[src/rtl/tmds_pkg.sv]
// tmds_pkg: TMDS control tokens and word-alignment state encoding, shared across the TMDS receive path
package tmds_pkg;
   localparam logic [9:0] CTL_TOK0 = 10'h354;
   localparam logic [9:0] CTL_TOK1 = 10'h0AB;
   localparam logic [9:0] CTL_TOK2 = 10'h154;
   localparam logic [9:0] CTL_TOK3 = 10'h2AB;
   typedef enum logic [1:0] {ST_SEARCH, ST_SLIP, ST_SETTLE, ST_LOCKED} align_state_t;
   function automatic logic is_ctl(input logic [9:0] w);
      return w == CTL_TOK0 || w == CTL_TOK1 || w == CTL_TOK2 || w == CTL_TOK3;
   endfunction
endpackage

[src/rtl/tmds_win_cnt.sv]
// tmds_win_cnt: per-window word/error/control-token accounting with window-end and early-abort detection
module tmds_win_cnt
   import tmds_pkg::*;
#(
   parameter int WINDOW  = 4096,
   parameter int ERR_MAX = 4
) (
   input  logic       clk,
   input  logic       rst,
   input  logic       en,
   input  logic       stb,
   input  logic [9:0] enc,
   input  logic       valid,
   output logic       win_end,
   output logic       win_good
);
   logic [15:0] words, errs, words_n, errs_n;
   logic ctl, ctl_n;
   always_comb begin
      words_n  = words + 16'(stb);
      errs_n   = errs + 16'(stb && !valid);
      ctl_n    = ctl | (stb && valid && is_ctl(enc));
      win_end  = en && stb && (words_n == 16'(WINDOW) || errs_n > 16'(ERR_MAX));
      win_good = errs_n <= 16'(ERR_MAX) && ctl_n;
   end
   always_ff @(posedge clk) begin
      if (rst || !en || win_end) begin
         words <= '0;
         errs  <= '0;
         ctl   <= 1'b0;
      end else begin
         words <= words_n;
         errs  <= errs_n;
         ctl   <= ctl_n;
      end
   end
endmodule

[src/rtl/tmds_align_ctrl.sv]
// tmds_align_ctrl: TMDS word-alignment controller issuing bitslips until control tokens lock the channel
module tmds_align_ctrl
   import tmds_pkg::*;
#(
   parameter int WINDOW     = 4096,
   parameter int ERR_MAX    = 4,
   parameter int SETTLE     = 16,
   parameter int LOCK_WIN   = 4,
   parameter int UNLOCK_WIN = 2
) (
   input  logic       clk,
   input  logic       rst,
   input  logic       stb,
   input  logic [9:0] enc,
   input  logic       valid,
   output logic       bitslip,
   output logic       locked,
   output logic [3:0] slip_cnt
);
   align_state_t state, nxt;
   logic [15:0] good_cnt, bad_cnt;
   logic [7:0] settle_cnt;
   logic win_end, win_good, acct;
   assign acct = state == ST_SEARCH || state == ST_LOCKED;
   tmds_win_cnt #(.WINDOW(WINDOW), .ERR_MAX(ERR_MAX)) u_win (
      .clk(clk), .rst(rst), .en(acct), .stb(stb), .enc(enc), .valid(valid),
      .win_end(win_end), .win_good(win_good)
   );
   always_comb begin
      nxt = state;
      case (state)
         ST_SEARCH: if (win_end) nxt = !win_good ? ST_SLIP :
                                       good_cnt + 16'd1 == 16'(LOCK_WIN) ? ST_LOCKED : ST_SEARCH;
         ST_LOCKED: if (win_end && !win_good && bad_cnt + 16'd1 == 16'(UNLOCK_WIN)) nxt = ST_SLIP;
         ST_SLIP:   nxt = ST_SETTLE;
         default:   if (settle_cnt == 8'(SETTLE - 1)) nxt = ST_SEARCH;
      endcase
   end
   always_ff @(posedge clk) begin
      if (rst) begin
         state      <= ST_SEARCH;
         bitslip    <= 1'b0;
         locked     <= 1'b0;
         slip_cnt   <= '0;
         good_cnt   <= '0;
         bad_cnt    <= '0;
         settle_cnt <= '0;
      end else begin
         state      <= nxt;
         bitslip    <= nxt == ST_SLIP;
         locked     <= nxt == ST_LOCKED;
         if (nxt == ST_SLIP) slip_cnt <= slip_cnt == 4'd9 ? 4'd0 : slip_cnt + 4'd1;
         good_cnt   <= state == ST_SEARCH ? good_cnt + 16'(win_end && win_good) : '0;
         bad_cnt    <= state != ST_LOCKED ? '0 : !win_end ? bad_cnt : win_good ? '0 : bad_cnt + 16'd1;
         settle_cnt <= state == ST_SETTLE ? settle_cnt + 8'd1 : '0;
      end
   end
endmodule

[config.mk]
export PLATFORM = ihp-sg13g2
export DESIGN_NAME = tmds_align_ctrl
export DESIGN_NICKNAME = d
export VERILOG_FILES = /design/src/rtl/tmds_pkg.sv /design/src/rtl/tmds_win_cnt.sv /design/src/rtl/tmds_align_ctrl.sv
export SDC_FILE = /design/constraint.sdc
export NUM_CORES = 1
export LEC_CHECK = 0
export ABC_AREA = 1
export BUFFER_PORTS_ARGS = -buffer_cell sg13g2_buf_2
export CORE_MARGIN = 22
export CORE_UTILIZATION = 55
export DETAILED_ROUTE_END_ITERATION = 6
export PLACE_DENSITY = 0.9
export SLEW_MARGIN = 20
export SYNTH_ARGS = -nofsm -noshare
export SYNTH_HDL_FRONTEND = slang
export SYNTH_HIERARCHICAL = 1
export SYNTH_SLANG_ARGS = --single-unit
[constraint.sdc]
create_clock -name clk -period 4.11 [get_ports clk]
set_input_delay 1.233 -clock clk [delete_from_list [all_inputs] [get_ports clk]]
set_output_delay 1.233 -clock clk [all_outputs]
set_load 0.02 [all_outputs]
==> flow_summary.ini, run 1 <==
[run_status]
outcome = finished with violations
violations = fanout limit

[final_layout]
layout-drive-gt1-share_pct = 12.9
fill_cells = 699
final_nets = 730
diodes = 0
stdcell_area_um2 = 9730
area_growth_pct = 19.2

[floorplanning]
core_um2 = 14700
n_tap_cell = 0
initial_core_util_pct = 55.6
ioPinCount = 20
die_w_um = 166
fp-row-count = 32
dieArea_um2 = 27500
die_h_um = 166

[critical_path]
cp_max_fo = 5
start_kind = input port
r2r_slack_ns = 0.91
critical_path_class = input port to flop
path_buf_inv = 6
critPathMaxStageDelay_ns = 0.21
cp-end-kind = flop
cpMaxStageDelayCell = nand4_1
path_delay_family = simple AND/OR/NAND/NOR gates
required_ns = 4.33
cp.arrival_ns = 4.17
crit_top_cell = nand3_1

[drt]
drtPass1Iterations = 4
antenna_left = 0
via_per_inst = 5.30
dr_total_vias = 3866
drt-total-wl_mm = 12.9
drc = 0
routedWlPerCell_um = 17.7
drtIter0Drc = 239

[global_route]
gr-usage-metal4_pct = 0.277
antenna_found_initial = 0
grt_first_pass_wirelength_mm = 21.5
metal3_usage_pct = 8.55
gr-total-overflow = 0
grt_max_degree = 17
gr-max-usage-layer = Metal2
metal2_usage_pct = 18.4
track_usage_pct = 6.50
grt_pass1_vias = 3902

[clock_network]
path_clk_slew_ns = 0.03
cts_max_level = 4
numCtsBuffers = 17
clockBufferDepth = 2
worstSkewPairLatency_ns = 0.34
clock-sinks = 81
cts_tree = built
cts_hold_buf = 0
clock-root-buffer = buf_4

[synthesis]
ys_ff_latch = 81
synth.most_common_cell = nand2_1
synth_compound_area_share_pct = 4.45
synth_top_area_share_pct = 48.6
synth_xor_area_share_pct = 5.51
synthTopCellsByArea = dfrbpq_1 (49%), nand2_1 (8.4%), inv_1 (5.9%), nor2_1 (4.9%), nor2b_2 (4.8%)
synth_comb_area_leader = simple AND/OR/NAND/NOR gates
yosys.area.top_type = dfrbpq_1
avgSynthCellArea_um2 = 14.6
synth-simple-area-share_pct = 33.7
synthesis.area_um2 = 8160
ys_warn_count = 4
ys_seq_area_share_pct = 48.6
syn_inst = 561
muxShareOfSynthArea_pct = 0
synth_common_cells = nand2_1 (95), inv_1 (89), dfrbpq_1 (81)
netlist-cell-type-count = 27
ys.flop_type = dfrbpq_1

[sta]
rsz0062_at_grt = yes
drv_fanout = 1
tightest_slew_ns = 0.245
hold_violations = 0
setup_viol = 0
drv_slew = 0
hold_ws_ns = 0.281
fin_worst_skew_ns = 0.00571
period_minus_slack_ns = 3.95
max_freq_mhz = 253
fin_crit_sh_pct = 96.2
slew_headroom_pct = 90.2
setup-tns-final_ns = 0

[placement]
dp_hpwl_mm = 9.64
portBuffers = 18
gp_congestion = 0.462
placed_area_um2 = 9080

[pwr]
vdd_ir_drop_max_mv = 2.51
leakagePower_uw = 0.363
powerDensity_nw_per_um2 = 167

[job]
maxCapViolations = 0

[hold_path]
hold_path.class = flop to flop
==> registers in the layout, summed over array words and instances (netlist names) <==
name and flops:
good_cnt 16, state 2, slip_cnt 4, u_win/errs 16, settle_cnt 8, u_win/ctl 1
u_win/words 16, bad_cnt 16, bitslip 1, locked 1
==> worst paths after layout <==
kind | cells past startpoint | end | from
setup reg to reg | 29 | slip_cnt[0]$_SDFFE_PP0P_ | u_win/errs[0]$_SDFF_PP0_
hold / removal | 1 | settle_cnt[0]$_SDFF_PP0_ | settle_cnt[0]$_SDFF_PP0_
setup / recovery | 31 | slip_cnt[0]$_SDFFE_PP0P_ | valid
hold reg to reg | 1 | settle_cnt[0]$_SDFF_PP0_ | settle_cnt[0]$_SDFF_PP0_
==> placed cells by master (no fill, tap or decap), drive strengths merged <==
master  count
inv       105
nor2       56
nand2      98
nand3      39
nor3       36
xor2       13
xnor2      18
a221oi      1
tiehi      81
a21o        1
and3        1
nand2b      9
buf        82
nor2b      45
nor4        8
o21ai      10
dfrbpq     81
a21oi      27
nand3b      1
nand4      15
and2        2
==> routing by layer <==
layer / wire length, um / up-vias
Metal5: 0 / -
Metal4: 696 / 0
Metal3: 4380 / 96
Metal2: 7830 / 1679
Metal1: - / 2091
==> layout make-up <==
cell class / count / area [um^2] / area share, %
tie cells: 81 / 588 / 6.04
clock inverters: 15 / 81.6 / 0.839
multi-input cells: 380 / 3620 / 37.2
inverters: 90 / 504 / 5.18
repair buffers: 65 / 581 / 5.96
clock buffers: 17 / 392 / 4.03
flip-flops and latches: 81 / 3970 / 40.8
==> stage by stage <==
step	total power [uW]	setup slack (ns)	std cells	util, %
after detailed placement	1120	-0.177	691	61.8
after global placement	1120	-0.0623	691	61.8
final	1630	0.155	729	66.3
after floorplan	1110	0.00678	640	-
after global routing	1680	-0.0821	729	66.3
after CTS	1640	0.145	723	65.0
==> what timing repair did <==
item,CTS,global route
endpoints found under the setup margin,0,9
setup buffers,0,6
gates resized for setup,0,21
==> cell families (layout without fill, tap and decap cells) <==
logic type	count (synthesis)	in the layout
other	2	81
AO/OA/AOI/OAI	39	39
XOR/XNOR	31	31
buffers and inverters	98	187
flip-flops	81	81
AND/OR/NAND/NOR	310	310
==> report_power, final <==
group          switching (uW)  total [uW]  internal [uW]
sequential               1.45        1070           1070
clock                     213         517            305
combinational            26.4        42.2           15.7
Power figures use the tool's default switching activity.
==> run 2, diff against run 1 <==
--- a/config.mk
+++ b/config.mk
@@ -8,9 +8,10 @@
 export ABC_AREA = 1
 export BUFFER_PORTS_ARGS = -buffer_cell sg13g2_buf_2
 export CORE_MARGIN = 22
-export CORE_UTILIZATION = 55
+export CORE_UTILIZATION = 56
+export CTS_BUF_LIST = sg13g2_buf_2
 export DETAILED_ROUTE_END_ITERATION = 6
-export PLACE_DENSITY = 0.9
+export PLACE_DENSITY = 0.91
 export SLEW_MARGIN = 20
 export SYNTH_ARGS = -nofsm -noshare
 export SYNTH_HDL_FRONTEND = slang
==> run 2 against run 1 <==
The flow still finishes with violations (fanout limit); worst setup slack better by 0.059 ns; clock power down 47%; critical path depth down 1; count of clock-buffer cells in the layout unchanged; final area down 2.9%.
==> flow_summary.ini, run 2 (synthesis results as in run 1) <==
[critical_path]
path_buf_inv = 3
r2r_cells = 28
cpMaxStageDelayCell = nand4_1
r2r-end = slip_cnt[1]$_SDFFE_PP0P_
required_ns = 4.33
cp-end-kind = flop
cp.arrival_ns = 4.12
start_kind = input port
startpoint = stb
r2r_slack_ns = 0.98
r2r-start = u_win/errs[0]$_SDFF_PP0_
critical_path_class = input port to flop
crit_cells = 30
crit_top_cell = nand3_1
crit_end = slip_cnt[1]$_SDFFE_PP0P_
path_delay_family = simple AND/OR/NAND/NOR gates
cp_max_fo = 5
critPathMaxStageDelay_ns = 0.20

[job]
maxCapViolations = 0

[drt]
routedWlPerCell_um = 17.5
via_per_inst = 5.37
wl_metal3_mm = 4.30
drtPass1Iterations = 4
dr_total_vias = 3910
wl_metal4_um = 580
drt-total-wl_mm = 12.7
drc = 0
antenna_left = 0
wl_metal2_mm = 7.85
drtIter0Drc = 187

[sta]
rsz0062_at_grt = yes
slew_headroom_pct = 87.5
fin_crit_sh_pct = 94.8
drv_slew = 0
fin_worst_skew_ns = 0.00951
drv_fanout = 1
tightest_slew_ns = 0.313
hold_violations = 0
setup_viol = 0
max_freq_mhz = 257
final.setup.worst_slack_ns = 0.215
period_minus_slack_ns = 3.90

[run_status]
outcome = finished with violations
violations = fanout limit

[pwr]
leakagePower_uw = 0.337
vdd_ir_drop_max_mv = 1.99
power_switching_uw = 211
power.internal_uw = 1170
pwr-share-seq_pct = 76.9
comb_power_share_pct = 3.2
pwr-share-clk_pct = 19.9
power.total_uw = 1380
swShare_pct = 15.3
powerDensity_nw_per_um2 = 146

[global_route]
gr-total-overflow = 0
grt_pass1_vias = 3732
metal3_usage_pct = 8.37
track_usage_pct = 6.69
gr-max-usage-layer = Metal2
antenna_found_initial = 0
grt_max_degree = 17
grt_first_pass_wirelength_mm = 21.1
gr-usage-metal4_pct = 0.154
metal2_usage_pct = 19.7

[clock_network]
cts_tree = built
clock-root-buffer = buf_2
numCtsBuffers = 17
cts_hold_buf = 0
path_clk_slew_ns = 0.07
worstSkewPairLatency_ns = 0.34
clockBufferDepth = 2
cts_max_level = 4
clock-sinks = 81

[final_layout]
diodes = 0
final_nets = 729
layout_commonest_cell = inv_1
final_cell_mix = inv_1 (103), nand2_1 (93), dfrbpq_1 (81), tiehi (81), nor2_1 (49)
area_growth_pct = 15.8
stdcell_area_um2 = 9450
layout-drive-gt1-share_pct = 12.4
finalNonFillerCells = 728

[floorplanning]
ioPinCount = 20
n_tap_cell = 0
dieArea_um2 = 27100
fp-row-count = 31
core_um2 = 14100
initial_core_util_pct = 57.8
die_w_um = 165
die_h_um = 165

[placement]
portBuffers = 18
pre_cts_ws_ns = -0.181
dp.cells = 685
gp_congestion = 0.453
dp_hpwl_mm = 9.72
placed_area_um2 = 9040

[hold_path]
hold_path.class = flop to flop
==> run 2: worst reg2reg max path: cells and delay by family (launching register included) <==
kind | cells | stage delay, ns
simple gates | 26 | 2.61
flops | 1 | 0.21
xor+xnor | 1 | 0.15
buf+inv | 1 | 0.04
==> run 2: repair_timing <==
item,4_1_cts,5_1_grt
setup buffers,0,11
gates resized for setup,0,15
endpoints found under the setup margin,0,7
==> run 2: worst min path at each step <==
stage                                           to  depth (start not counted)  slack, ns                startpoint
after floorplan           settle_cnt[0]$_SDFF_PP0_                          1       0.25  settle_cnt[0]$_SDFF_PP0_
after global placement    settle_cnt[0]$_SDFF_PP0_                          1       0.26  settle_cnt[0]$_SDFF_PP0_
after detailed placement  settle_cnt[0]$_SDFF_PP0_                          1       0.27  settle_cnt[0]$_SDFF_PP0_
after CTS                 settle_cnt[0]$_SDFF_PP0_                          1       0.30  settle_cnt[0]$_SDFF_PP0_
after global routing      settle_cnt[0]$_SDFF_PP0_                          1       0.33  settle_cnt[0]$_SDFF_PP0_
final                     settle_cnt[0]$_SDFF_PP0_                          1       0.30  settle_cnt[0]$_SDFF_PP0_
==> run 2: layout make-up <==
| cell class | instances | area [um^2] |
|---|---|---|
| Inverter | 90 | 494 |
| Multi-Input combinational cell | 380 | 3600 |
| Sequential cell | 81 | 3970 |
| Clock inverter | 15 | 81.6 |
| Timing Repair Buffer | 64 | 566 |
| Fill cell | 663 | 4660 |
| Tie cell | 81 | 588 |
| Clock buffer | 17 | 154 |
==> run 2: power by group through the flow <==
stage	logic (uW)	clock network (uW)	registers, uW
3_3_place_gp	36.7	0	1080
6_report	44.3	274	1060
3_5_place_dp	38.1	0	1080
5_1_grt	49.8	311	1060
4_1_cts	38.2	280	1060
2_1_floorplan	30.6	0	1080
==> run 2: stage by stage <==
step / TNS (ns) / util (%) / hold slack, ns
2_1_floorplan: 0 / - / 0.246
5_1_grt: -0.323 / 67.0 / 0.332
3_3_place_gp: -0.221 / 64.0 / 0.260
3_5_place_dp: -1.01 / 64.0 / 0.271
4_1_cts: 0 / 65.7 / 0.302
6_report: 0 / 67.0 / 0.297
==> run 2: layer usage <==
metal / share of wire [%] / vias to the layer above
Metal5: 0 / -
Metal4: 4.6 / 0
Metal3: 34 / 124
Metal2: 62 / 1705
Metal1: - / 2081
==> run 3, diff against run 2 <==
--- a/config.mk
+++ b/config.mk
@@ -12,6 +12,7 @@
 export CTS_BUF_LIST = sg13g2_buf_2
 export DETAILED_ROUTE_END_ITERATION = 6
 export PLACE_DENSITY = 0.91
+export RECOVER_POWER = 50
 export SLEW_MARGIN = 20
 export SYNTH_ARGS = -nofsm -noshare
 export SYNTH_HDL_FRONTEND = slang
==> run 3 against run 2 <==
The flow still finishes with violations (fanout limit); flip-flop and latch count unchanged; via count stayed put; combinational power hardly changed; hold slack is essentially flat; count of clock-buffer cells in the layout did not move; non-clock buffer count unchanged; first-iteration DRC count grew 4.3%; cell count unchanged; total power about the same; sequential power about the same; largest power group unchanged; sequential share of layout area hardly changed; critical endpoint unchanged; clock skew about the same; largest cell class unchanged.
==> flow_summary.ini, run 3 (synthesis results as in run 1) <==
[run_status]
outcome = finished with violations
violations = fanout limit

[critical_path]
r2r_slack_ns = 0.99
r2r-end = slip_cnt[1]$_SDFFE_PP0P_
r2r-start = u_win/errs[0]$_SDFF_PP0_
start_kind = input port
critPathMaxStageDelay_ns = 0.20
crit_top_cell = nand3_1
cp-end-kind = flop
startpoint = stb
required_ns = 4.33
cp.arrival_ns = 4.10
critical_path_class = input port to flop
cp_max_fo = 5
cpMaxStageDelayCell = nand4_1
r2r_cells = 28

[drt]
antenna_left = 0
drtPass1Iterations = 4
drc = 0
via_per_inst = 5.37
dr_total_vias = 3910
drt-total-wl_mm = 12.7
drtIter0Drc = 195
routedWlPerCell_um = 17.5

[clock_network]
worstSkewPairLatency_ns = 0.34
clockBufferDepth = 2
cts_hold_buf = 0
clock-sinks = 81
cts_tree = built
clock-root-buffer = buf_2
cts_max_level = 4
numCtsBuffers = 17
path_clk_slew_ns = 0.07

[hold_path]
hold_path.class = flop to flop
holdPathStages = 1
min_from = settle_cnt[0]$_SDFF_PP0_
hold_end = settle_cnt[0]$_SDFF_PP0_

[final_layout]
finalNonFillerCells = 728
final_nets = 729
area_growth_pct = 15.7
utilization_pct = 66.9
final_cell_mix = inv_1 (103), nand2_1 (93), dfrbpq_1 (81), tiehi (81), buf_1 (50)
diodes = 0
layout_commonest_cell = inv_1
fill_cells = 667
layout-drive-gt1-share_pct = 11.5

[pwr]
swShare_pct = 15.3
power.internal_uw = 1170
comb_power_share_pct = 3.2
leakagePower_uw = 0.337
power_switching_uw = 211
vdd_ir_drop_max_mv = 1.99
powerDensity_nw_per_um2 = 146
pwr-share-clk_pct = 19.9
pwr-share-seq_pct = 76.9

[global_route]
antenna_found_initial = 0
track_usage_pct = 6.69
gr-total-overflow = 0
grt_max_degree = 17
grt_first_pass_wirelength_mm = 21.1
grt_pass1_vias = 3732

[floorplanning]
initial_core_util_pct = 57.8
fp-row-count = 31
dieArea_um2 = 27100
ioPinCount = 20
core_um2 = 14100
n_tap_cell = 0
die_w_um = 165
die_h_um = 165

[sta]
tightest_slew_ns = 0.310
setup-tns-final_ns = 0
slew_headroom_pct = 87.6
max_freq_mhz = 258
drv_fanout = 1
drv_slew = 0
final.setup.worst_slack_ns = 0.228
hold_violations = 0
rsz0062_at_grt = yes
setup_viol = 0
fin_crit_sh_pct = 94.5
fin_worst_skew_ns = 0.00951
period_minus_slack_ns = 3.88

[job]
maxCapViolations = 0

[placement]
gp_congestion = 0.453
dp.cells = 685
dp_hpwl_mm = 9.72
pre_cts_ws_ns = -0.181
portBuffers = 18
==> run 3: critical path: cells and delay by family <==
kind          cells  cell delay (ns)
xor+xnor          1             0.15
buf+inv           3             0.15
simple gates     26             2.57
==> run 3: how the worst max path moves through the flow <==
stage                                to
5_1_grt        slip_cnt[1]$_SDFFE_PP0P_
3_5_place_dp   slip_cnt[0]$_SDFFE_PP0P_
6_report       slip_cnt[1]$_SDFFE_PP0P_
2_1_floorplan  slip_cnt[0]$_SDFFE_PP0P_
4_1_cts        slip_cnt[0]$_SDFFE_PP0P_
3_3_place_gp   slip_cnt[1]$_SDFFE_PP0P_
==> run 3: timing repair <==
item,4_1_cts,5_1_grt
setup endpoints to repair,0,7
endpoints found under the hold margin,0,0
setup buffers,0,11
resized for setup,0,15
==> run 3: cell type report <==
class | count | area, um^2 | area share, %
clock buffers | 17 | 154 | 1.63
clock inverters | 15 | 81.6 | 0.865
inverters | 90 | 494 | 5.23
multi-input cells | 380 | 3600 | 38.1
repair buffers | 64 | 555 | 5.88
tie cells | 81 | 588 | 6.23
flip-flops and latches | 81 | 3970 | 42.0
==> run 3: power by group through the flow <==
stage | Combinational, uW | Sequential (uW) | Clock, uW
after floorplan | 30.6 | 1080 | 0
after global placement | 36.7 | 1080 | 0
after detailed placement | 38.1 | 1080 | 0
after CTS | 38.2 | 1060 | 280
after global routing | 49.8 | 1060 | 311
final | 44.3 | 1060 | 274
==> run 3: metrics by stage <==
step	hold slack, ns	power [uW]	area (um^2)
3_5_place_dp	0.271	1120	9040
5_1_grt	0.332	1420	9440
6_report	0.297	1380	9440
2_1_floorplan	0.246	1110	8740
3_3_place_gp	0.260	1120	9040
4_1_cts	0.302	1380	9270
==> run 3: metal layers <==
metal | global-route usage [%] | part of all wire [%] | routed length [um]
Metal5 | 0 | 0 | 0
Metal4 | 0.154 | 4.4 | 564
Metal3 | 8.37 | 34 | 4330
Metal2 | 19.7 | 62 | 7850
